Note: the PDK is modified. The flow below ran on ASAP7 with modified .lib files, in which the cells' delays, pin capacitances and power were randomly rescaled. The results are therefore not those of the original ASAP7. The other PDK files (.lef, .gds, wire RC) are unchanged.

$ cat src/rtl/fft_pkg.sv
// fft_pkg: shared definitions for the iterative radix-2 FFT core.
//   - FSM state encodings (LOAD / COMPUTE / UNLOAD)
//   - width limits for the supported transform lengths
//   - bitrev(): bit-reversal of an index over a given number of bits
//   - twiddle_re()/twiddle_im(): forward twiddle W = e^-j2πk/N scaled by
//     2^(tw-2) and rounded to nearest; evaluated at elaboration only.
package fft_pkg;

    localparam logic [1:0] ST_LOAD    = 2'd0;
    localparam logic [1:0] ST_COMPUTE = 2'd1;
    localparam logic [1:0] ST_UNLOAD  = 2'd2;

    localparam int MAX_N     = 1024;
    localparam int MAX_LOG2N = $clog2(MAX_N);
    localparam int BR_W      = 16;

    // Reverse the low 'bits' bits of idx; higher bits of the result are zero.
    function automatic logic [BR_W-1:0] bitrev(input logic [BR_W-1:0] idx, input int bits);
        logic [BR_W-1:0] r;
        r = '0;
        for (int i = 0; i < BR_W; i++) begin
            if (i < bits) begin
                r = r | (((idx >> i) & BR_W'(1)) << (bits - 1 - i));
            end
        end
        return r;
    endfunction

    function automatic int round_real(input real x);
        if (x >= 0.0) begin
            return $rtoi(x + 0.5);
        end
        return -$rtoi(0.5 - x);
    endfunction

    function automatic int twiddle_re(input int k, input int n, input int tw);
        real ang;
        real amp;
        ang = 6.283185307179586 * real'(k) / real'(n);
        amp = real'(1 << (tw - 2));
        return round_real($cos(ang) * amp);
    endfunction

    // Forward direction: imaginary part of e^-jθ is -sin θ.
    function automatic int twiddle_im(input int k, input int n, input int tw);
        real ang;
        real amp;
        ang = 6.283185307179586 * real'(k) / real'(n);
        amp = real'(1 << (tw - 2));
        return round_real(-$sin(ang) * amp);
    endfunction

endpackage

$ cat src/rtl/fft_bfly.sv
// fft_bfly: radix-2 DIT butterfly, two register stages, latency 2.
//   x = a + b*W, y = a - b*W (W conjugated when inverse=1).
//   Product is full precision, rounded by TW-2 bits; sums are formed wide,
//   optionally halved with round-half-up (scale=1), then saturated to DW.
// Ports:
//   clk            rising-edge clock
//   inverse, scale frame-constant mode controls
//   a_*, b_*       DW-bit signed operands
//   w_*            TW-bit signed forward twiddle
//   x_*, y_*       DW-bit signed results (registered)
//   sat            any of the four results was clipped (registered, aligned with x/y)
module fft_bfly #(
    parameter int DW = 8,
    parameter int TW = 8
) (
    input  logic                 clk,
    input  logic                 inverse,
    input  logic                 scale,
    input  logic signed [DW-1:0] a_re,
    input  logic signed [DW-1:0] a_im,
    input  logic signed [DW-1:0] b_re,
    input  logic signed [DW-1:0] b_im,
    input  logic signed [TW-1:0] w_re,
    input  logic signed [TW-1:0] w_im,
    output logic signed [DW-1:0] x_re,
    output logic signed [DW-1:0] x_im,
    output logic signed [DW-1:0] y_re,
    output logic signed [DW-1:0] y_im,
    output logic                 sat
);

    localparam int PW = DW + TW + 1;
    localparam int SW = PW + 1;
    localparam logic signed [PW-1:0] RND  = PW'(1) <<< (TW - 3);
    localparam logic signed [SW-1:0] MAXV = SW'((1 << (DW - 1)) - 1);
    localparam logic signed [SW-1:0] MINV = SW'(-(1 << (DW - 1)));

    function automatic logic signed [PW-1:0] round_prod(input logic signed [PW-1:0] p);
        return (p + RND) >>> (TW - 2);
    endfunction

    function automatic logic signed [SW-1:0] scale_sum(input logic signed [SW-1:0] v, input logic en);
        return en ? ((v + SW'(1)) >>> 1) : v;
    endfunction

    function automatic logic signed [DW-1:0] sat_val(input logic signed [SW-1:0] v);
        if (v > MAXV) begin
            return DW'(MAXV);
        end
        if (v < MINV) begin
            return DW'(MINV);
        end
        return DW'(v);
    endfunction

    function automatic logic sat_hit(input logic signed [SW-1:0] v);
        return (v > MAXV) || (v < MINV);
    endfunction

    logic signed [TW-1:0] w_im_c;
    logic signed [PW-1:0] prod_re_p0, prod_im_p0;
    logic signed [PW-1:0] prod_re_p1, prod_im_p1;
    logic signed [DW-1:0] a_re_p1, a_im_p1;
    logic signed [PW-1:0] t_re, t_im;
    logic signed [SW-1:0] s_re, s_im, d_re, d_im;

    // ---- stage p0: complex multiply b*W (full precision) ----
    always_comb begin
        w_im_c     = inverse ? -w_im : w_im;
        prod_re_p0 = PW'(b_re) * PW'(w_re) - PW'(b_im) * PW'(w_im_c);
        prod_im_p0 = PW'(b_re) * PW'(w_im_c) + PW'(b_im) * PW'(w_re);
    end

    // ---- stage p1: registered product and delayed a ----
    always_ff @(posedge clk) begin
        prod_re_p1 <= prod_re_p0;
        prod_im_p1 <= prod_im_p0;
        a_re_p1    <= a_re;
        a_im_p1    <= a_im;
    end

    always_comb begin
        t_re = round_prod(prod_re_p1);
        t_im = round_prod(prod_im_p1);
        s_re = scale_sum(SW'(a_re_p1) + SW'(t_re), scale);
        s_im = scale_sum(SW'(a_im_p1) + SW'(t_im), scale);
        d_re = scale_sum(SW'(a_re_p1) - SW'(t_re), scale);
        d_im = scale_sum(SW'(a_im_p1) - SW'(t_im), scale);
    end

    // ---- stage p2: saturated results ----
    always_ff @(posedge clk) begin
        x_re <= sat_val(s_re);
        x_im <= sat_val(s_im);
        y_re <= sat_val(d_re);
        y_im <= sat_val(d_im);
        sat  <= sat_hit(s_re) | sat_hit(s_im) | sat_hit(d_re) | sat_hit(d_im);
    end

endmodule

$ cat src/rtl/fft_iter_core.sv
// fft_iter_core: in-place iterative radix-2 DIT FFT/IFFT, one frame at a time.
//   LOAD    accepts N samples, stored at bit-reversed addresses.
//   COMPUTE runs log2(N) stages of N/2 butterflies plus 2 drain cycles each.
//   UNLOAD  streams X[0..N-1] in natural order through registered outputs.
// Ports:
//   clk1                   clock, rising edge
//   rst                    asynchronous reset, active LOW
//   in_valid/in_ready      input handshake (ready only in LOAD)
//   in_re, in_im           input sample
//   inverse, scale         mode, sampled on the first beat of a frame
//   out_valid/out_ready    output handshake
//   out_re, out_im         output bin value
//   out_idx, out_last      bin index, high on the final bin
//   ovf                    saturation seen in the current frame
module fft_iter_core
    import fft_pkg::*;
#(
    parameter int N  = 32,
    parameter int DW = 8,
    parameter int TW = 8
) (
    input  logic                    clk1,
    input  logic                    rst,
    input  logic                    in_valid,
    output logic                    in_ready,
    input  logic signed [DW-1:0]    in_re,
    input  logic signed [DW-1:0]    in_im,
    input  logic                    inverse,
    input  logic                    scale,
    output logic                    out_valid,
    input  logic                    out_ready,
    output logic signed [DW-1:0]    out_re,
    output logic signed [DW-1:0]    out_im,
    output logic [$clog2(N)-1:0]    out_idx,
    output logic                    out_last,
    output logic                    ovf
);

    localparam int LW    = $clog2(N);
    localparam int S     = LW;
    localparam int HALF  = N / 2;
    localparam int TWI_W = LW - 1;

    logic [1:0]            state;
    logic [LW-1:0]         n_cnt, cnt, stg, rd_k;
    logic                  inv_q, scl_q;
    logic                  accept;
    logic [LW-1:0]         n_rev;

    logic signed [DW-1:0]  mem_re [N];
    logic signed [DW-1:0]  mem_im [N];
    logic signed [TW-1:0]  rom_re [HALF];
    logic signed [TW-1:0]  rom_im [HALF];

    logic                  vld_p0, vld_p1, vld_p2;
    logic [LW-1:0]         hmask, off_p0, a_addr_p0, b_addr_p0;
    logic [TWI_W-1:0]      tw_idx_p0;
    logic [LW-1:0]         a_addr_p1, b_addr_p1, a_addr_p2, b_addr_p2;
    logic signed [DW-1:0]  sum_re_p2, sum_im_p2, dif_re_p2, dif_im_p2;
    logic                  sat_p2;

    for (genvar k = 0; k < HALF; k++) begin : g_rom
        localparam logic signed [TW-1:0] WR = TW'(twiddle_re(k, N, TW));
        localparam logic signed [TW-1:0] WI = TW'(twiddle_im(k, N, TW));
        assign rom_re[k] = WR;
        assign rom_im[k] = WI;
    end

    assign in_ready = (state == ST_LOAD);
    assign accept   = in_valid && in_ready;
    assign n_rev    = LW'(bitrev(BR_W'(n_cnt), LW));

    // ---- stage p0: butterfly address generation and RAM read ----
    // Span h = 2^stg: a = grp*2h + off, b = a + h, twiddle index off*N/(2h).
    always_comb begin
        vld_p0    = (state == ST_COMPUTE) && (cnt < LW'(HALF));
        hmask     = (LW'(1) << stg) - LW'(1);
        off_p0    = cnt & hmask;
        a_addr_p0 = ((cnt >> stg) << (stg + LW'(1))) | off_p0;
        b_addr_p0 = a_addr_p0 | (LW'(1) << stg);
        tw_idx_p0 = TWI_W'(off_p0 << (LW'(LW - 1) - stg));
    end

    fft_bfly #(
        .DW (DW),
        .TW (TW)
    ) u_bfly (
        .clk     (clk1),
        .inverse (inv_q),
        .scale   (scl_q),
        .a_re    (mem_re[a_addr_p0]),
        .a_im    (mem_im[a_addr_p0]),
        .b_re    (mem_re[b_addr_p0]),
        .b_im    (mem_im[b_addr_p0]),
        .w_re    (rom_re[tw_idx_p0]),
        .w_im    (rom_im[tw_idx_p0]),
        .x_re    (sum_re_p2),
        .x_im    (sum_im_p2),
        .y_re    (dif_re_p2),
        .y_im    (dif_im_p2),
        .sat     (sat_p2)
    );

    // ---- stages p1/p2: address delay matching the butterfly latency ----
    always_ff @(posedge clk1) begin
        a_addr_p1 <= a_addr_p0;
        b_addr_p1 <= b_addr_p0;
        a_addr_p2 <= a_addr_p1;
        b_addr_p2 <= b_addr_p1;
    end

    // Loads and write-backs never coincide: they belong to different states.
    always_ff @(posedge clk1) begin
        if (accept) begin
            mem_re[n_rev] <= in_re;
            mem_im[n_rev] <= in_im;
        end
        if (vld_p2) begin
            mem_re[a_addr_p2] <= sum_re_p2;
            mem_im[a_addr_p2] <= sum_im_p2;
            mem_re[b_addr_p2] <= dif_re_p2;
            mem_im[b_addr_p2] <= dif_im_p2;
        end
    end

    always_ff @(posedge clk1 or negedge rst) begin
        if (!rst) begin
            state     <= ST_LOAD;
            n_cnt     <= '0;
            cnt       <= '0;
            stg       <= '0;
            rd_k      <= '0;
            inv_q     <= 1'b0;
            scl_q     <= 1'b0;
            vld_p1    <= 1'b0;
            vld_p2    <= 1'b0;
            out_valid <= 1'b0;
            out_last  <= 1'b0;
            out_idx   <= '0;
            out_re    <= '0;
            out_im    <= '0;
            ovf       <= 1'b0;
        end else begin
            vld_p1 <= vld_p0;
            vld_p2 <= vld_p1;

            if (accept && n_cnt == '0) begin
                inv_q <= inverse;
                scl_q <= scale;
                ovf   <= 1'b0;
            end else if (vld_p2 && sat_p2) begin
                ovf <= 1'b1;
            end

            case (state)
                ST_LOAD: begin
                    if (accept) begin
                        if (n_cnt == LW'(N - 1)) begin
                            n_cnt <= '0;
                            state <= ST_COMPUTE;
                        end else begin
                            n_cnt <= n_cnt + LW'(1);
                        end
                    end
                end
                ST_COMPUTE: begin
                    if (cnt == LW'(HALF + 1)) begin
                        cnt <= '0;
                        if (stg == LW'(S - 1)) begin
                            stg   <= '0;
                            state <= ST_UNLOAD;
                        end else begin
                            stg <= stg + LW'(1);
                        end
                    end else begin
                        cnt <= cnt + LW'(1);
                    end
                end
                ST_UNLOAD: begin
                    // First UNLOAD cycle primes the output register with X[0].
                    if (!out_valid) begin
                        out_valid <= 1'b1;
                        out_re    <= mem_re[0];
                        out_im    <= mem_im[0];
                        out_idx   <= '0;
                        out_last  <= 1'b0;
                        rd_k      <= LW'(1);
                    end else if (out_ready) begin
                        if (out_last) begin
                            out_valid <= 1'b0;
                            out_last  <= 1'b0;
                            out_idx   <= '0;
                            rd_k      <= '0;
                            state     <= ST_LOAD;
                        end else begin
                            out_re   <= mem_re[rd_k];
                            out_im   <= mem_im[rd_k];
                            out_idx  <= rd_k;
                            out_last <= (rd_k == LW'(N - 1));
                            rd_k     <= rd_k + LW'(1);
                        end
                    end
                end
                default: state <= ST_LOAD;
            endcase
        end
    end

endmodule

$ cat config.mk
export PLATFORM = asap7
export DESIGN_NAME = fft_iter_core
export DESIGN_NICKNAME = d
export VERILOG_FILES = /design/src/rtl/fft_pkg.sv /design/src/rtl/fft_bfly.sv /design/src/rtl/fft_iter_core.sv
export SDC_FILE = /design/constraint.sdc
export NUM_CORES = 2
export LEC_CHECK = 0
export BUFFER_PORTS_ARGS = -buffer_cell BUFx2_ASAP7_75t_R
export CELL_PAD_IN_SITES_DETAIL_PLACEMENT = 1
export CELL_PAD_IN_SITES_GLOBAL_PLACEMENT = 2
export CORE_UTILIZATION = 41
export CORNER = WC
export CTS_CLUSTER_SIZE = 20
export DETAILED_ROUTE_END_ITERATION = 7
export GPL_TIMING_DRIVEN = 0
export PLACE_DENSITY = 0.8
export SLEW_MARGIN = 10
export SYNTH_ARGS = -nofsm -noshare
export SYNTH_HDL_FRONTEND = slang
export SYNTH_SLANG_ARGS = --single-unit
export WC_NLDM_LIB_FILES = /design/modified/asap7sc7p5t_AO_RVT_SS_nldm_211120.lib /design/modified/asap7sc7p5t_INVBUF_RVT_SS_nldm_220122.lib /design/modified/asap7sc7p5t_OA_RVT_SS_nldm_211120.lib /design/modified/asap7sc7p5t_SIMPLE_RVT_SS_nldm_211120.lib /design/modified/asap7sc7p5t_SEQ_RVT_SS_nldm_220123.lib
$ cat constraint.sdc
# times in ps, capacitances in fF
create_clock -name clk1 -period 4440 [get_ports clk1]
set_input_delay 1332 -clock clk1 [delete_from_list [all_inputs] [get_ports clk1]]
set_output_delay 1332 -clock clk1 [all_outputs]
set_load 1 [all_outputs]
$ cat asap7_excerpts/config.mk
# From asap7/config.mk (excerpt)
# The design's config.mk overrides what is set with ?=.
export DONT_USE_CELLS          = *x1p*_ASAP7* *xp*_ASAP7*
export DONT_USE_CELLS          += SDF* ICG*
export IO_PLACER_H             ?= M4
export IO_PLACER_V             ?= M5
export PLACE_DENSITY ?= 0.60
export MIN_ROUTING_LAYER       ?= M2
export MIN_CLK_ROUTING_LAYER   ?= M4
export MAX_ROUTING_LAYER       ?= M7
$ cat asap7_excerpts/tech.lef
# From asap7/lef/asap7_tech_1x_201209.lef (excerpt)
LAYER M2
  TYPE ROUTING ;
  DIRECTION HORIZONTAL ;
  WIDTH 0.018 ;
  PITCH 0.045 0.036 ;
END M2
LAYER M3
  TYPE ROUTING ;
  DIRECTION VERTICAL ;
  PITCH 0.036 ;
  WIDTH 0.018 ;
END M3
LAYER M4
  TYPE ROUTING ;
  DIRECTION HORIZONTAL ;
  PITCH 0.048 ;
  WIDTH 0.024 ;
END M4
LAYER M5
  TYPE ROUTING ;
  DIRECTION VERTICAL ;
  PITCH 0.048 ;
  WIDTH 0.024 ;
END M5
LAYER M6
  TYPE ROUTING ;
  DIRECTION HORIZONTAL ;
  PITCH 0.064 ;
  WIDTH 0.032 ;
END M6
LAYER M7
  TYPE ROUTING ;
  DIRECTION VERTICAL ;
  PITCH 0.064 ;
  WIDTH 0.032 ;
  TYPE ROUTING ;
  DIRECTION VERTICAL ;
END M7
# From asap7/lef/asap7sc7p5t_28_R_1x_220121a.lef (excerpt)
SITE asap7sc7p5t
  CLASS CORE ;
  SIZE 0.054 BY 0.270 ;
END asap7sc7p5t
$ cat asap7_excerpts/setRC.tcl
# From asap7/setRC.tcl (excerpt)
# Resistance in kohm and capacitance in fF, per um of wire. Final timing uses extracted values instead.
set_layer_rc -layer M2 -resistance 4.62311E-02 -capacitance 1.84542E-01
set_layer_rc -layer M3 -resistance 3.63251E-02 -capacitance 1.53955E-01
set_layer_rc -layer M4 -resistance 2.03083E-02 -capacitance 1.89434E-01
set_layer_rc -layer M5 -resistance 1.93005E-02 -capacitance 1.71593E-01
set_layer_rc -layer M6 -resistance 1.18619E-02 -capacitance 1.76146E-01
set_layer_rc -layer M7 -resistance 1.25311E-02 -capacitance 1.47030E-01
set_wire_rc -signal -resistance 3.23151E-02 -capacitance 1.73323E-01
set_wire_rc -clock -resistance 5.13971E-02 -capacitance 1.44549E-01
$ cat asap7_excerpts/modified/cells.lib
/* Modified .lib (not the original ASAP7 values) */
/* An excerpt, not the whole library; the values are the modified ones that the flow read. It holds,
   for a selection of cell families, the type with the most total area after synthesis. It also
   covers part of the worst setup path after synthesis. Some of that path's arcs have their delay
   table, with only the index points near the path's slews and loads. Where several tables fit an
   arc's edges, the slowest sets its delay; tables that set no delay on this path are left out.
   Further tables are examples, with their first few index points only. All files have the units and
   conditions of the first. Everything else is left out. */
/* /design/modified/asap7sc7p5t_AO_RVT_SS_nldm_211120.lib (modified) */
library (asap7sc7p5t_AO_RVT_SS_nldm_211120) {
  delay_model : table_lookup;
  capacitive_load_unit (1,ff);
  leakage_power_unit : "1pW";
  time_unit : "1ps";
  voltage_unit : "1V";
  input_threshold_pct_fall : 50;
  input_threshold_pct_rise : 50;
  nom_voltage : 0.63;
  output_threshold_pct_fall : 50;
  output_threshold_pct_rise : 50;
  slew_lower_threshold_pct_fall : 10;
  slew_lower_threshold_pct_rise : 10;
  slew_upper_threshold_pct_fall : 90;
  slew_upper_threshold_pct_rise : 90;
  lu_table_template (delay_template_7x7_x1) {
    variable_1 : input_net_transition;
    variable_2 : total_output_net_capacitance;
  }
  power_lut_template (power_template_7x7_x1) {
    variable_1 : input_transition_time;
    variable_2 : total_output_net_capacitance;
  }
  cell (AO21x1_ASAP7_75t_R) {
    area : 0.08748;
    leakage_power () {
      value : 989.253;
    }
    pin (Y) {
      direction : output;
      function : "(A1 * A2) + (B)";
      max_capacitance : 46.08;
      internal_power () {
        related_pin : "B";
        when : "(!A1 * !A2)";
        rise_power (power_template_7x7_x1) {
          index_1 ("5, 10, 20");
          index_2 ("0.72, 1.44");
          values ( \
            "0.0528431, 0.0545766", \
            "0.0513124, 0.053113", \
            "0.0484981, 0.0500913" \
          );
        }
      }
    }
    pin (A1) {
      direction : input;
      capacitance : 0.565957;
    }
    pin (A2) {
      direction : input;
      capacitance : 0.581077;
    }
    pin (B) {
      direction : input;
      capacitance : 0.582055;
    }
  }
  cell (AOI21x1_ASAP7_75t_R) {
    area : 0.11664;
    pin (Y) {
      direction : output;
      function : "(!A1 * !B) + (!A2 * !B)";
      max_capacitance : 23.04;
      timing () {
        related_pin : "A1";
        timing_sense : negative_unate;
        timing_type : combinational;
        cell_fall (delay_template_7x7_x1) {
          index_1 ("5, 10, 20");
          index_2 ("0.36, 0.72, 1.44");
          values ( \
            "8.0901, 9.49552, 12.2628", \
            "9.48451, 10.8891, 13.6762", \
            "12.1226, 13.7408, 16.5881" \
          );
        }
      }
    }
    pin (A1) {
      direction : input;
      capacitance : 1.1324;
    }
    pin (A2) {
      direction : input;
      capacitance : 0.973887;
    }
    pin (B) {
      direction : input;
      capacitance : 1.17298;
    }
  }
}
/* /design/modified/asap7sc7p5t_INVBUF_RVT_SS_nldm_220122.lib (modified) */
library (asap7sc7p5t_INVBUF_RVT_SS_nldm_211120) {
  lu_table_template (delay_template_7x7_x1) {
    variable_1 : input_net_transition;
    variable_2 : total_output_net_capacitance;
  }
  cell (BUFx2_ASAP7_75t_R) {
    area : 0.0729;
    leakage_power () {
      value : 829.796;
    }
    pin (Y) {
      direction : output;
      function : "A";
      max_capacitance : 92.16;
    }
    pin (A) {
      direction : input;
      capacitance : 0.602735;
    }
  }
  cell (BUFx3_ASAP7_75t_R) {
    area : 0.08748;
    pin (Y) {
      direction : output;
      function : "A";
      max_capacitance : 92.16;
      timing () {
        related_pin : "A";
        timing_sense : positive_unate;
        timing_type : combinational;
        cell_fall (delay_template_7x7_x1) {
          index_1 ("10, 20, 40");
          index_2 ("5.76, 11.52");
          values ( \
            "30.14, 38.6335", \
            "33.2608, 41.7614", \
            "39.1669, 47.664" \
          );
        }
      }
    }
    pin (A) {
      direction : input;
      capacitance : 0.699371;
    }
  }
  cell (INVx1_ASAP7_75t_R) {
    area : 0.04374;
    leakage_power () {
      value : 516.225;
    }
    pin (Y) {
      direction : output;
      function : "!A";
      max_capacitance : 46.08;
    }
    pin (A) {
      direction : input;
      capacitance : 0.694519;
    }
  }
  cell (INVx2_ASAP7_75t_R) {
    area : 0.05832;
    pin (Y) {
      direction : output;
      function : "!A";
      max_capacitance : 92.16;
      timing () {
        related_pin : "A";
        timing_sense : negative_unate;
        timing_type : combinational;
        cell_fall (delay_template_7x7_x1) {
          index_1 ("10, 20, 40");
          index_2 ("2.88, 5.76");
          values ( \
            "10.5306, 16.2326", \
            "13.6047, 19.2871", \
            "18.4944, 25.5232" \
          );
        }
      }
    }
    pin (A) {
      direction : input;
      capacitance : 1.33123;
    }
  }
}
/* /design/modified/asap7sc7p5t_OA_RVT_SS_nldm_211120.lib (modified) */
library (asap7sc7p5t_OA_RVT_SS_nldm_211120) {
  lu_table_template (delay_template_7x7_x1) {
    variable_1 : input_net_transition;
    variable_2 : total_output_net_capacitance;
  }
  power_lut_template (power_template_7x7_x1) {
    variable_1 : input_transition_time;
    variable_2 : total_output_net_capacitance;
  }
  cell (OA211x2_ASAP7_75t_R) {
    area : 0.11664;
    leakage_power () {
      value : 987.677;
    }
    pin (Y) {
      direction : output;
      function : "(A1 * B * C) + (A2 * B * C)";
      max_capacitance : 92.16;
      timing () {
        related_pin : "A1";
        timing_sense : positive_unate;
        timing_type : combinational;
        cell_fall (delay_template_7x7_x1) {
          index_1 ("10, 20");
          index_2 ("1.44, 2.88");
          values ( \
            "26.4814, 29.7167", \
            "27.6798, 30.9116" \
          );
        }
      }
      internal_power () {
        related_pin : "C";
        when : "(!A1 * A2 * B)";
        rise_power (power_template_7x7_x1) {
          index_1 ("5, 10, 20");
          index_2 ("1.44, 2.88");
          values ( \
            "0.152856, 0.156862", \
            "0.152138, 0.156155", \
            "0.150872, 0.155208" \
          );
        }
      }
    }
    pin (A1) {
      direction : input;
      capacitance : 0.475144;
    }
    pin (A2) {
      direction : input;
      capacitance : 0.505473;
    }
    pin (B) {
      direction : input;
      capacitance : 0.383189;
    }
    pin (C) {
      direction : input;
      capacitance : 0.393914;
    }
  }
}
/* /design/modified/asap7sc7p5t_SIMPLE_RVT_SS_nldm_211120.lib (modified) */
library (asap7sc7p5t_SIMPLE_RVT_SS_nldm_211120) {
  lu_table_template (delay_template_7x7_x1) {
    variable_1 : input_net_transition;
    variable_2 : total_output_net_capacitance;
  }
  cell (AND2x2_ASAP7_75t_R) {
    area : 0.08748;
    leakage_power () {
      value : 2077.78;
    }
    pin (Y) {
      direction : output;
      function : "(A * B)";
      max_capacitance : 92.16;
      timing () {
        related_pin : "A";
        timing_sense : positive_unate;
        timing_type : combinational;
        cell_rise (delay_template_7x7_x1) {
          index_1 ("5, 10, 20");
          index_2 ("1.44, 2.88, 5.76");
          values ( \
            "15.0157, 18.0266, 23.3295", \
            "15.7724, 18.7818, 24.0884", \
            "17.1625, 20.1625, 25.4675" \
          );
        }
      }
    }
    pin (A) {
      direction : input;
      capacitance : 0.536995;
    }
    pin (B) {
      direction : input;
      capacitance : 0.588466;
    }
  }
  cell (FAx1_ASAP7_75t_R) {
    area : 0.20412;
    leakage_power () {
      value : 1235.85;
    }
    pin (CON) {
      direction : output;
      function : "(!A * !B) + (!A * !CI) + (!B * !CI)";
      max_capacitance : 46.08;
    }
    pin (SN) {
      direction : output;
      function : "(A * B * !CI) + (A * !B * CI) + (!A * B * CI) + (!A * !B * !CI)";
      max_capacitance : 46.08;
    }
    pin (A) {
      direction : input;
      capacitance : 2.21947;
    }
    pin (B) {
      direction : input;
      capacitance : 2.4285;
    }
    pin (CI) {
      direction : input;
      capacitance : 1.84285;
    }
  }
  cell (MAJx2_ASAP7_75t_R) {
    area : 0.13122;
    pin (Y) {
      direction : output;
      function : "(A * B) + (A * C) + (B * C)";
      max_capacitance : 92.16;
      timing () {
        related_pin : "B";
        timing_sense : positive_unate;
        timing_type : combinational;
        when : "(!A * C)";
        cell_rise (delay_template_7x7_x1) {
          index_1 ("80, 160");
          index_2 ("1.44, 2.88");
          values ( \
            "56.454, 62.2998", \
            "71.3676, 77.4632" \
          );
        }
      }
    }
    pin (A) {
      direction : input;
      capacitance : 0.733762;
    }
    pin (B) {
      direction : input;
      capacitance : 1.38102;
    }
    pin (C) {
      direction : input;
      capacitance : 1.16506;
    }
  }
  cell (NAND2x1_ASAP7_75t_R) {
    area : 0.08748;
    leakage_power () {
      value : 632.338;
    }
    pin (Y) {
      direction : output;
      function : "(!A) + (!B)";
      max_capacitance : 46.08;
      timing () {
        related_pin : "A";
        timing_sense : negative_unate;
        timing_type : combinational;
        cell_rise (delay_template_7x7_x1) {
          index_1 ("10, 20, 40, 80");
          index_2 ("0.72, 1.44, 2.88");
          values ( \
            "15.414, 19.8557, 28.5137", \
            "18.6964, 23.1111, 31.7693", \
            "24.8835, 29.9395, 38.748", \
            "33.5977, 40.4983, 51.8174" \
          );
        }
      }
    }
    pin (A) {
      direction : input;
      capacitance : 1.07288;
    }
    pin (B) {
      direction : input;
      capacitance : 1.07236;
    }
  }
  cell (NOR2x1_ASAP7_75t_R) {
    area : 0.08748;
    leakage_power () {
      value : 987.347;
    }
    pin (Y) {
      direction : output;
      function : "(!A * !B)";
      max_capacitance : 46.08;
      timing () {
        related_pin : "A";
        timing_sense : negative_unate;
        timing_type : combinational;
        cell_rise (delay_template_7x7_x1) {
          index_1 ("5, 10");
          index_2 ("0.72, 1.44");
          values ( \
            "9.34295, 12.4585", \
            "10.4365, 13.5751" \
          );
        }
      }
    }
    pin (A) {
      direction : input;
      capacitance : 1.04363;
    }
    pin (B) {
      direction : input;
      capacitance : 1.06078;
    }
  }
  cell (OR2x2_ASAP7_75t_R) {
    area : 0.08748;
    pin (Y) {
      direction : output;
      function : "(A) + (B)";
      max_capacitance : 92.16;
      timing () {
        related_pin : "B";
        timing_sense : positive_unate;
        timing_type : combinational;
        cell_rise (delay_template_7x7_x1) {
          index_1 ("20, 40");
          index_2 ("1.44, 2.88, 5.76");
          values ( \
            "21.0081, 24.6384, 31.2535", \
            "25.7309, 29.3477, 35.9432" \
          );
        }
      }
    }
    pin (A) {
      direction : input;
      capacitance : 0.70009;
    }
    pin (B) {
      direction : input;
      capacitance : 0.720495;
    }
  }
  cell (OR3x1_ASAP7_75t_R) {
    area : 0.08748;
    leakage_power () {
      value : 1093.58;
    }
    pin (Y) {
      direction : output;
      function : "(A) + (B) + (C)";
      max_capacitance : 46.08;
    }
    pin (A) {
      direction : input;
      capacitance : 0.812785;
    }
    pin (B) {
      direction : input;
      capacitance : 0.756136;
    }
    pin (C) {
      direction : input;
      capacitance : 0.756908;
    }
  }
  cell (TIEHIx1_ASAP7_75t_R) {
    area : 0.04374;
    leakage_power () {
      value : 0.744823;
    }
    pin (H) {
      direction : output;
      function : "1";
    }
  }
  cell (XNOR2x2_ASAP7_75t_R) {
    area : 0.16038;
    leakage_power () {
      value : 2230.37;
    }
    pin (Y) {
      direction : output;
      function : "(A * B) + (!A * !B)";
      max_capacitance : 92.16;
      timing () {
        related_pin : "B";
        timing_sense : negative_unate;
        timing_type : combinational;
        when : "!A";
        cell_fall (delay_template_7x7_x1) {
          index_1 ("20, 40");
          index_2 ("2.88, 5.76");
          values ( \
            "54.1636, 62.1225", \
            "58.9359, 66.8872" \
          );
        }
      }
    }
    pin (A) {
      direction : input;
      capacitance : 1.37133;
    }
    pin (B) {
      direction : input;
      capacitance : 1.30536;
    }
  }
}
/* /design/modified/asap7sc7p5t_SEQ_RVT_SS_nldm_220123.lib (modified) */
library (asap7sc7p5t_SEQ_RVT_SS_nldm_220123) {
  lu_table_template (delay_template_7x7) {
    variable_1 : input_net_transition;
    variable_2 : total_output_net_capacitance;
  }
  power_lut_template (passive_power_template_7x1) {
    variable_1 : input_transition_time;
  }
  cell (DFFASRHQNx1_ASAP7_75t_R) {
    area : 0.37908;
    pin (QN) {
      direction : output;
      function : "IQN";
      max_capacitance : 46.08;
      timing () {
        related_pin : "CLK";
        timing_sense : non_unate;
        timing_type : rising_edge;
        cell_fall (delay_template_7x7) {
          index_1 ("5, 10, 20");
          index_2 ("2.88, 5.76");
          values ( \
            "57.1417, 68.4442", \
            "58.1625, 69.4573", \
            "60.1882, 71.4879" \
          );
        }
      }
    }
    pin (CLK) {
      direction : input;
      capacitance : 0.555497;
    }
    pin (D) {
      direction : input;
      capacitance : 0.675598;
    }
    pin (RESETN) {
      direction : input;
      capacitance : 0.901152;
    }
    pin (SETN) {
      direction : input;
      capacitance : 1.3138;
    }
    ff (IQN,IQNN) {
      clear : "!SETN";
      clocked_on : "CLK";
      next_state : "!D";
      preset : "!RESETN";
    }
  }
  cell (DFFHQNx1_ASAP7_75t_R) {
    area : 0.2916;
    leakage_power () {
      value : 2613.04;
    }
    pin (QN) {
      direction : output;
      function : "IQN";
      max_capacitance : 46.08;
    }
    pin (CLK) {
      direction : input;
      capacitance : 0.571697;
      internal_power () {
        when : "(!D * !QN)";
        fall_power (passive_power_template_7x1) {
          index_1 ("5, 10");
          values ( \
            "0.315911, 0.314439" \
          );
        }
      }
    }
    pin (D) {
      direction : input;
      capacitance : 0.671649;
    }
    ff (IQN,IQNN) {
      clocked_on : "CLK";
      next_state : "!D";
    }
  }
}
The following results are with the modified .lib, not the original.
# Use of the excerpt's cells after synthesis
[synth_cells_by_type]
columns = ["lib_cell", "n", "area_um2"]
rows = [
  ["DFFHQNx1", 601, 175.252],
  ["OA211x2", 1059, 123.522],
  ["AO21x1", 1338, 117.048],
  ["NAND2x1", 779, 68.147],
  ["BUFx2", 855, 62.330],
  ["AND2x2", 696, 60.886],
  ["FAx1", 189, 38.579],
  ["NOR2x1", 418, 36.567],
  ["OR3x1", 408, 35.692],
  ["INVx1", 750, 32.805],
  ["XNOR2x2", 196, 31.434],
  ["DFFASRHQNx1", 50, 18.954],
  ["OR2x2", 210, 18.371],
  ["MAJx2", 99, 12.991],
  ["AOI21x1", 29, 3.383],
  ["BUFx3", 22, 1.925],
  ["INVx2", 5, 0.292],
  ["TIEHIx1", 1, 0.044],
  ["types not in the excerpt (33)", 1217, 157.814],
  ["total", 8922, 996.033],
]

# Slew, load and delay along the worst setup path after synthesis
# No wires, ideal clock.
[synth_launch]
path_type = "reg2reg"
launch_clock_arrival_ps = 0.0
[synth_path_arcs]
columns = ["lib_cell", "pins", "edge_in_out", "input_slew_ps", "fanout", "load_fF", "arc_delay_ps"]
rows = [
  ["DFFASRHQNx1", "CLK->QN", "rise->fall", 0.0, 3, 3.05, 56.8],
  ["BUFx6f", "A->Y", "fall->fall", 33.9, 10, 9.39, 34.5],
  ["BUFx6f", "A->Y", "fall->fall", 19.8, 10, 6.93, 28.3],
  ["OA211x2", "A1->Y", "fall->fall", 16.1, 2, 1.75, 27.9],
  ["AOI211x1", "B->Y", "fall->rise", 13.8, 4, 2.44, 32.6],
  ["OA21x2", "A2->Y", "rise->rise", 56.0, 8, 5.00, 30.7],
  ["INVx2", "A->Y", "rise->fall", 23.2, 8, 5.39, 19.5],
  ["BUFx2", "A->Y", "fall->fall", 24.6, 10, 6.12, 40.8],
  ["BUFx3", "A->Y", "fall->fall", 31.7, 10, 5.95, 37.0],
  ["BUFx3", "A->Y", "fall->fall", 23.2, 10, 5.99, 34.5],
  ["BUFx2", "A->Y", "fall->fall", 23.1, 10, 6.87, 42.0],
  ["BUFx2", "A->Y", "fall->fall", 34.7, 10, 5.90, 43.4],
  ["[18 not listed]", "n/a", "n/a", "n/a", "n/a", "n/a", "n/a"],
  ["FAx1", "CI->CON", "fall->rise", 16.2, 2, 2.74, 56.2],
  ["MAJx2", "B->Y", "rise->rise", 108.9, 1, 1.17, 60.7],
  ["MAJx2", "C->Y", "rise->rise", 23.2, 2, 2.54, 41.9],
  ["MAJx2", "C->Y", "rise->rise", 30.6, 1, 1.17, 38.3],
  ["MAJx2", "C->Y", "rise->rise", 22.0, 1, 1.31, 36.6],
  ["XNOR2x2", "B->Y", "rise->fall", 21.9, 4, 3.30, 55.8],
  ["NAND2x1", "A->Y", "fall->rise", 25.0, 2, 1.78, 26.9],
  ["OR2x2", "B->Y", "rise->rise", 34.6, 1, 1.12, 23.7],
  ["AOI21x1", "A1->Y", "rise->fall", 10.5, 1, 0.82, 11.4],
  ["OR4x1", "A->Y", "fall->fall", 15.1, 2, 2.83, 46.0],
  ["XNOR2x1", "A->Y", "fall->fall", 29.7, 2, 1.83, 34.5],
  ["XOR2x2", "A->Y", "fall->rise", 24.4, 1, 0.67, 44.6],
]
[synth_path_end]
arrival_time_ps = 1758.2
t_required_ps = 4424.5
slack_ps = 2666.3

The following results are with the modified .lib, not the original.
==> flow_summary.toml <==
[status]
outcome = "finished, final reports clean"

[worst_setup_path]
r2r_start = "stg[1]$_DFFE_PN0P_"
cp-start-kind = "flip-flop"
crit_type = "flip-flop to flip-flop"
max_stage_delay_ps = 190
reg2reg_to = "u_bfly.prod_re_p1[13]$_DFF_P_"
critPathMaxFanout = 10
rrSetupSlack_ps = 2272
end_kind = "flip-flop"
slowest_stage = "FAx1"
arrival_ps = 2266
reg2reg_depth = 40
crit_required_ps = 4538
path_common_cell = "BUFx2"

[synth]
async_flop_share = 0.0768
synth_top_area_share = 0.176
ys_types = 51
ys_seq_elements = 651
yosys_warnings = 1
postSynthAreaPerCell_um2 = 0.112
synth_flop_cell = "DFFHQNx1"
synthTopCellsByCount = "AO21x1, OA211x2, BUFx2"
synth_top_cells_by_area = "DFFHQNx1, OA211x2, AO21x1"
synth_most_common_cell = "AO21x1"
synth_area_um2 = 996
synthCells = 8922
synth_top_area_cell = "DFFHQNx1"
ys_seq_area_frac = 0.195

[timing]
drv_slew = 0
fin_hold_ws_ps = 33.6
finalSetupTns_ps = 0
finalCriticalPeriod_ps = 2168
fmax_mhz = 461
rsz0062_at_grt = "false"
slew_headroom = 0.155
finalCritPeriodShare = 0.488
fin_skew_ps = 22.6
setup_viol = 0
hold_viol = 0
max_slew.worst_pin.slew_ps = 270
final.setup.worst_slack_ps = 2272

[place]
pre_cts_ws_ps = 2330
place_inst = 9482
port-buffer-count = 46
routabilityCongestion = 0.802
place_hpwl_um = 45300
placed_area_um2 = 1020

[cts]
cts_buffers = 41
cts.clk_slew.worst_paths_ps = 21
cts_hold_buf = 0
cts_setup_buffers = 0
cts_tree = "built"
clk_latency_ps = 129
cts.root.buffer_cell = "BUFx16f"
htreeDepth = 2
numClockSinks = 651
ctsResizeCount = 0
clock_path_buffers = 3

[route]
vias_per_cell = 10.3
postRouteAntennaNets = 0
dr.pass1.iters = 6
drc_errors = 0
wl_per_cell_um = 5.72
drtIter0Drc = 3233
routed_wl_um = 54700
vias = 98300

[floorplan]
initial_core_util = 0.412
rows = 182
die_w_um = 51.3
dieArea_um2 = 2630
fp.coreArea_um2 = 2420
dieHeight_um = 51.3
ios = 47

[pwr]
powerDensity_nw_per_um2 = 1610
power.leakage_nw = 8370
finalPower_mw = 1.67
vdd_ir_drop_max_uv = 567

[global_route]
grt_usage = 0.239
grt_pass1_vias = 80800
grt_pass1_wl_um = 68900
overflow = 0
grt_start_max_net_pins = 22

[final_layout]
antenna_cells = 0
drive_gt1_frac = 0.394
fin_util = 0.429
nets = 9282
fin_area_um2 = 1040
fin_cells = 9554
layout-area-overhead-vs-synth_pct = 4.20

[worst_hold_path]
holdPathEnd = "b_addr_p2[2]$_DFF_P_"
holdPathStages = 1
worstHoldStart = "b_addr_p1[2]$_DFF_P_"
hold_path.class = "flip-flop to flip-flop"

[job]
max-cap-violations = 0
==> per-layer routing <==
layer | routed length (um) | track usage
M2 | 15600 | 0.443
M7 | 420 | 0.0160
M3 | 22400 | 0.418
M6 | 852 | 0.0263
M4 | 11800 | 0.209
M5 | 3670 | 0.0948
==> placed cells by master, fill, tap and decap left out, types with 196 or more instances in the layout <==
| master | n |
|---|---|
| INVx1 | 750 |
| NOR2x1 | 418 |
| AO221x1 | 263 |
| BUFx2 | 919 |
| AO21x1 | 1338 |
| OR3x1 | 408 |
| OA211x2 | 1059 |
| NAND2x1 | 779 |
| AND2x2 | 696 |
| OR2x2 | 210 |
| XNOR2x2 | 196 |
| OAI21x1 | 280 |
| DFFHQNx1 | 601 |
==> worst max-delay path, delay by kind of cell, from the launching register on <==
kind,cells,cell delay (ps)
AOI/OAI and AO/OA,5,110
xor gates and xnor gates,4,224
adders and majority gates,9,720
buffers and inverters,12,652
DFF,1,69
and+or+nand+nor,10,308
==> registers in the layout, summed over array words and instances (netlist names), 8 cells and up <==
name               flops
mem_im               256
mem_re               256
out_im                 8
out_re                 8
u_bfly.a_im_p1         8
u_bfly.a_re_p1         8
u_bfly.prod_im_p1     10
u_bfly.prod_re_p1     10
u_bfly.x_im            8
u_bfly.x_re            8
u_bfly.y_im            8
u_bfly.y_re            8
==> cell type report <==
cell class | instances | area, um^2
fill | 16200 | 1380
buffer | 887 | 65.7
tap | 456 | 13.3
inverter | 756 | 33.2
multi-input combinational | 6627 | 703
clock inverter | 7 | 1.59
sequential | 651 | 194
timing repair buffer | 57 | 4.61
clock buffer | 63 | 20.2
tie | 50 | 2.19
==> worst max-delay path by stage <==
stage | from | endpoint | slack [ps]
floorplan | stg[0]$_DFFE_PN0P_ | u_bfly.prod_re_p1[13]$_DFF_P_ | 2666
global placement | stg[1]$_DFFE_PN0P_ | u_bfly.prod_re_p1[13]$_DFF_P_ | 2327
detailed placement | stg[1]$_DFFE_PN0P_ | u_bfly.prod_re_p1[13]$_DFF_P_ | 2330
CTS | stg[1]$_DFFE_PN0P_ | u_bfly.prod_im_p1[13]$_DFF_P_ | 2311
global route | stg[1]$_DFFE_PN0P_ | u_bfly.prod_re_p1[13]$_DFF_P_ | 2254
finish | stg[1]$_DFFE_PN0P_ | u_bfly.prod_re_p1[13]$_DFF_P_ | 2272
==> kinds of logic (layout without fill, tap and decap cells) <==
logic type	after synthesis	count (layout)	share of synthesized area
AO/OA/AOI/OAI	3327	3327	0.365
XOR/XNOR	274	274	0.0442
adder cells (fa/ha/maj)	288	288	0.0518
buffers and inverters	1643	1770	0.0993
flip-flops	651	651	0.195
other	1	50	0.0000439
AND/OR/NAND/NOR	2738	2738	0.244
==> power breakdown <==
group	internal, mW	switching (mW)
logic	0.448	0.737
registers	0.180	0.147
clock network	0.0795	0.0659
No activity file was read; power rests on OpenSTA's default activity.
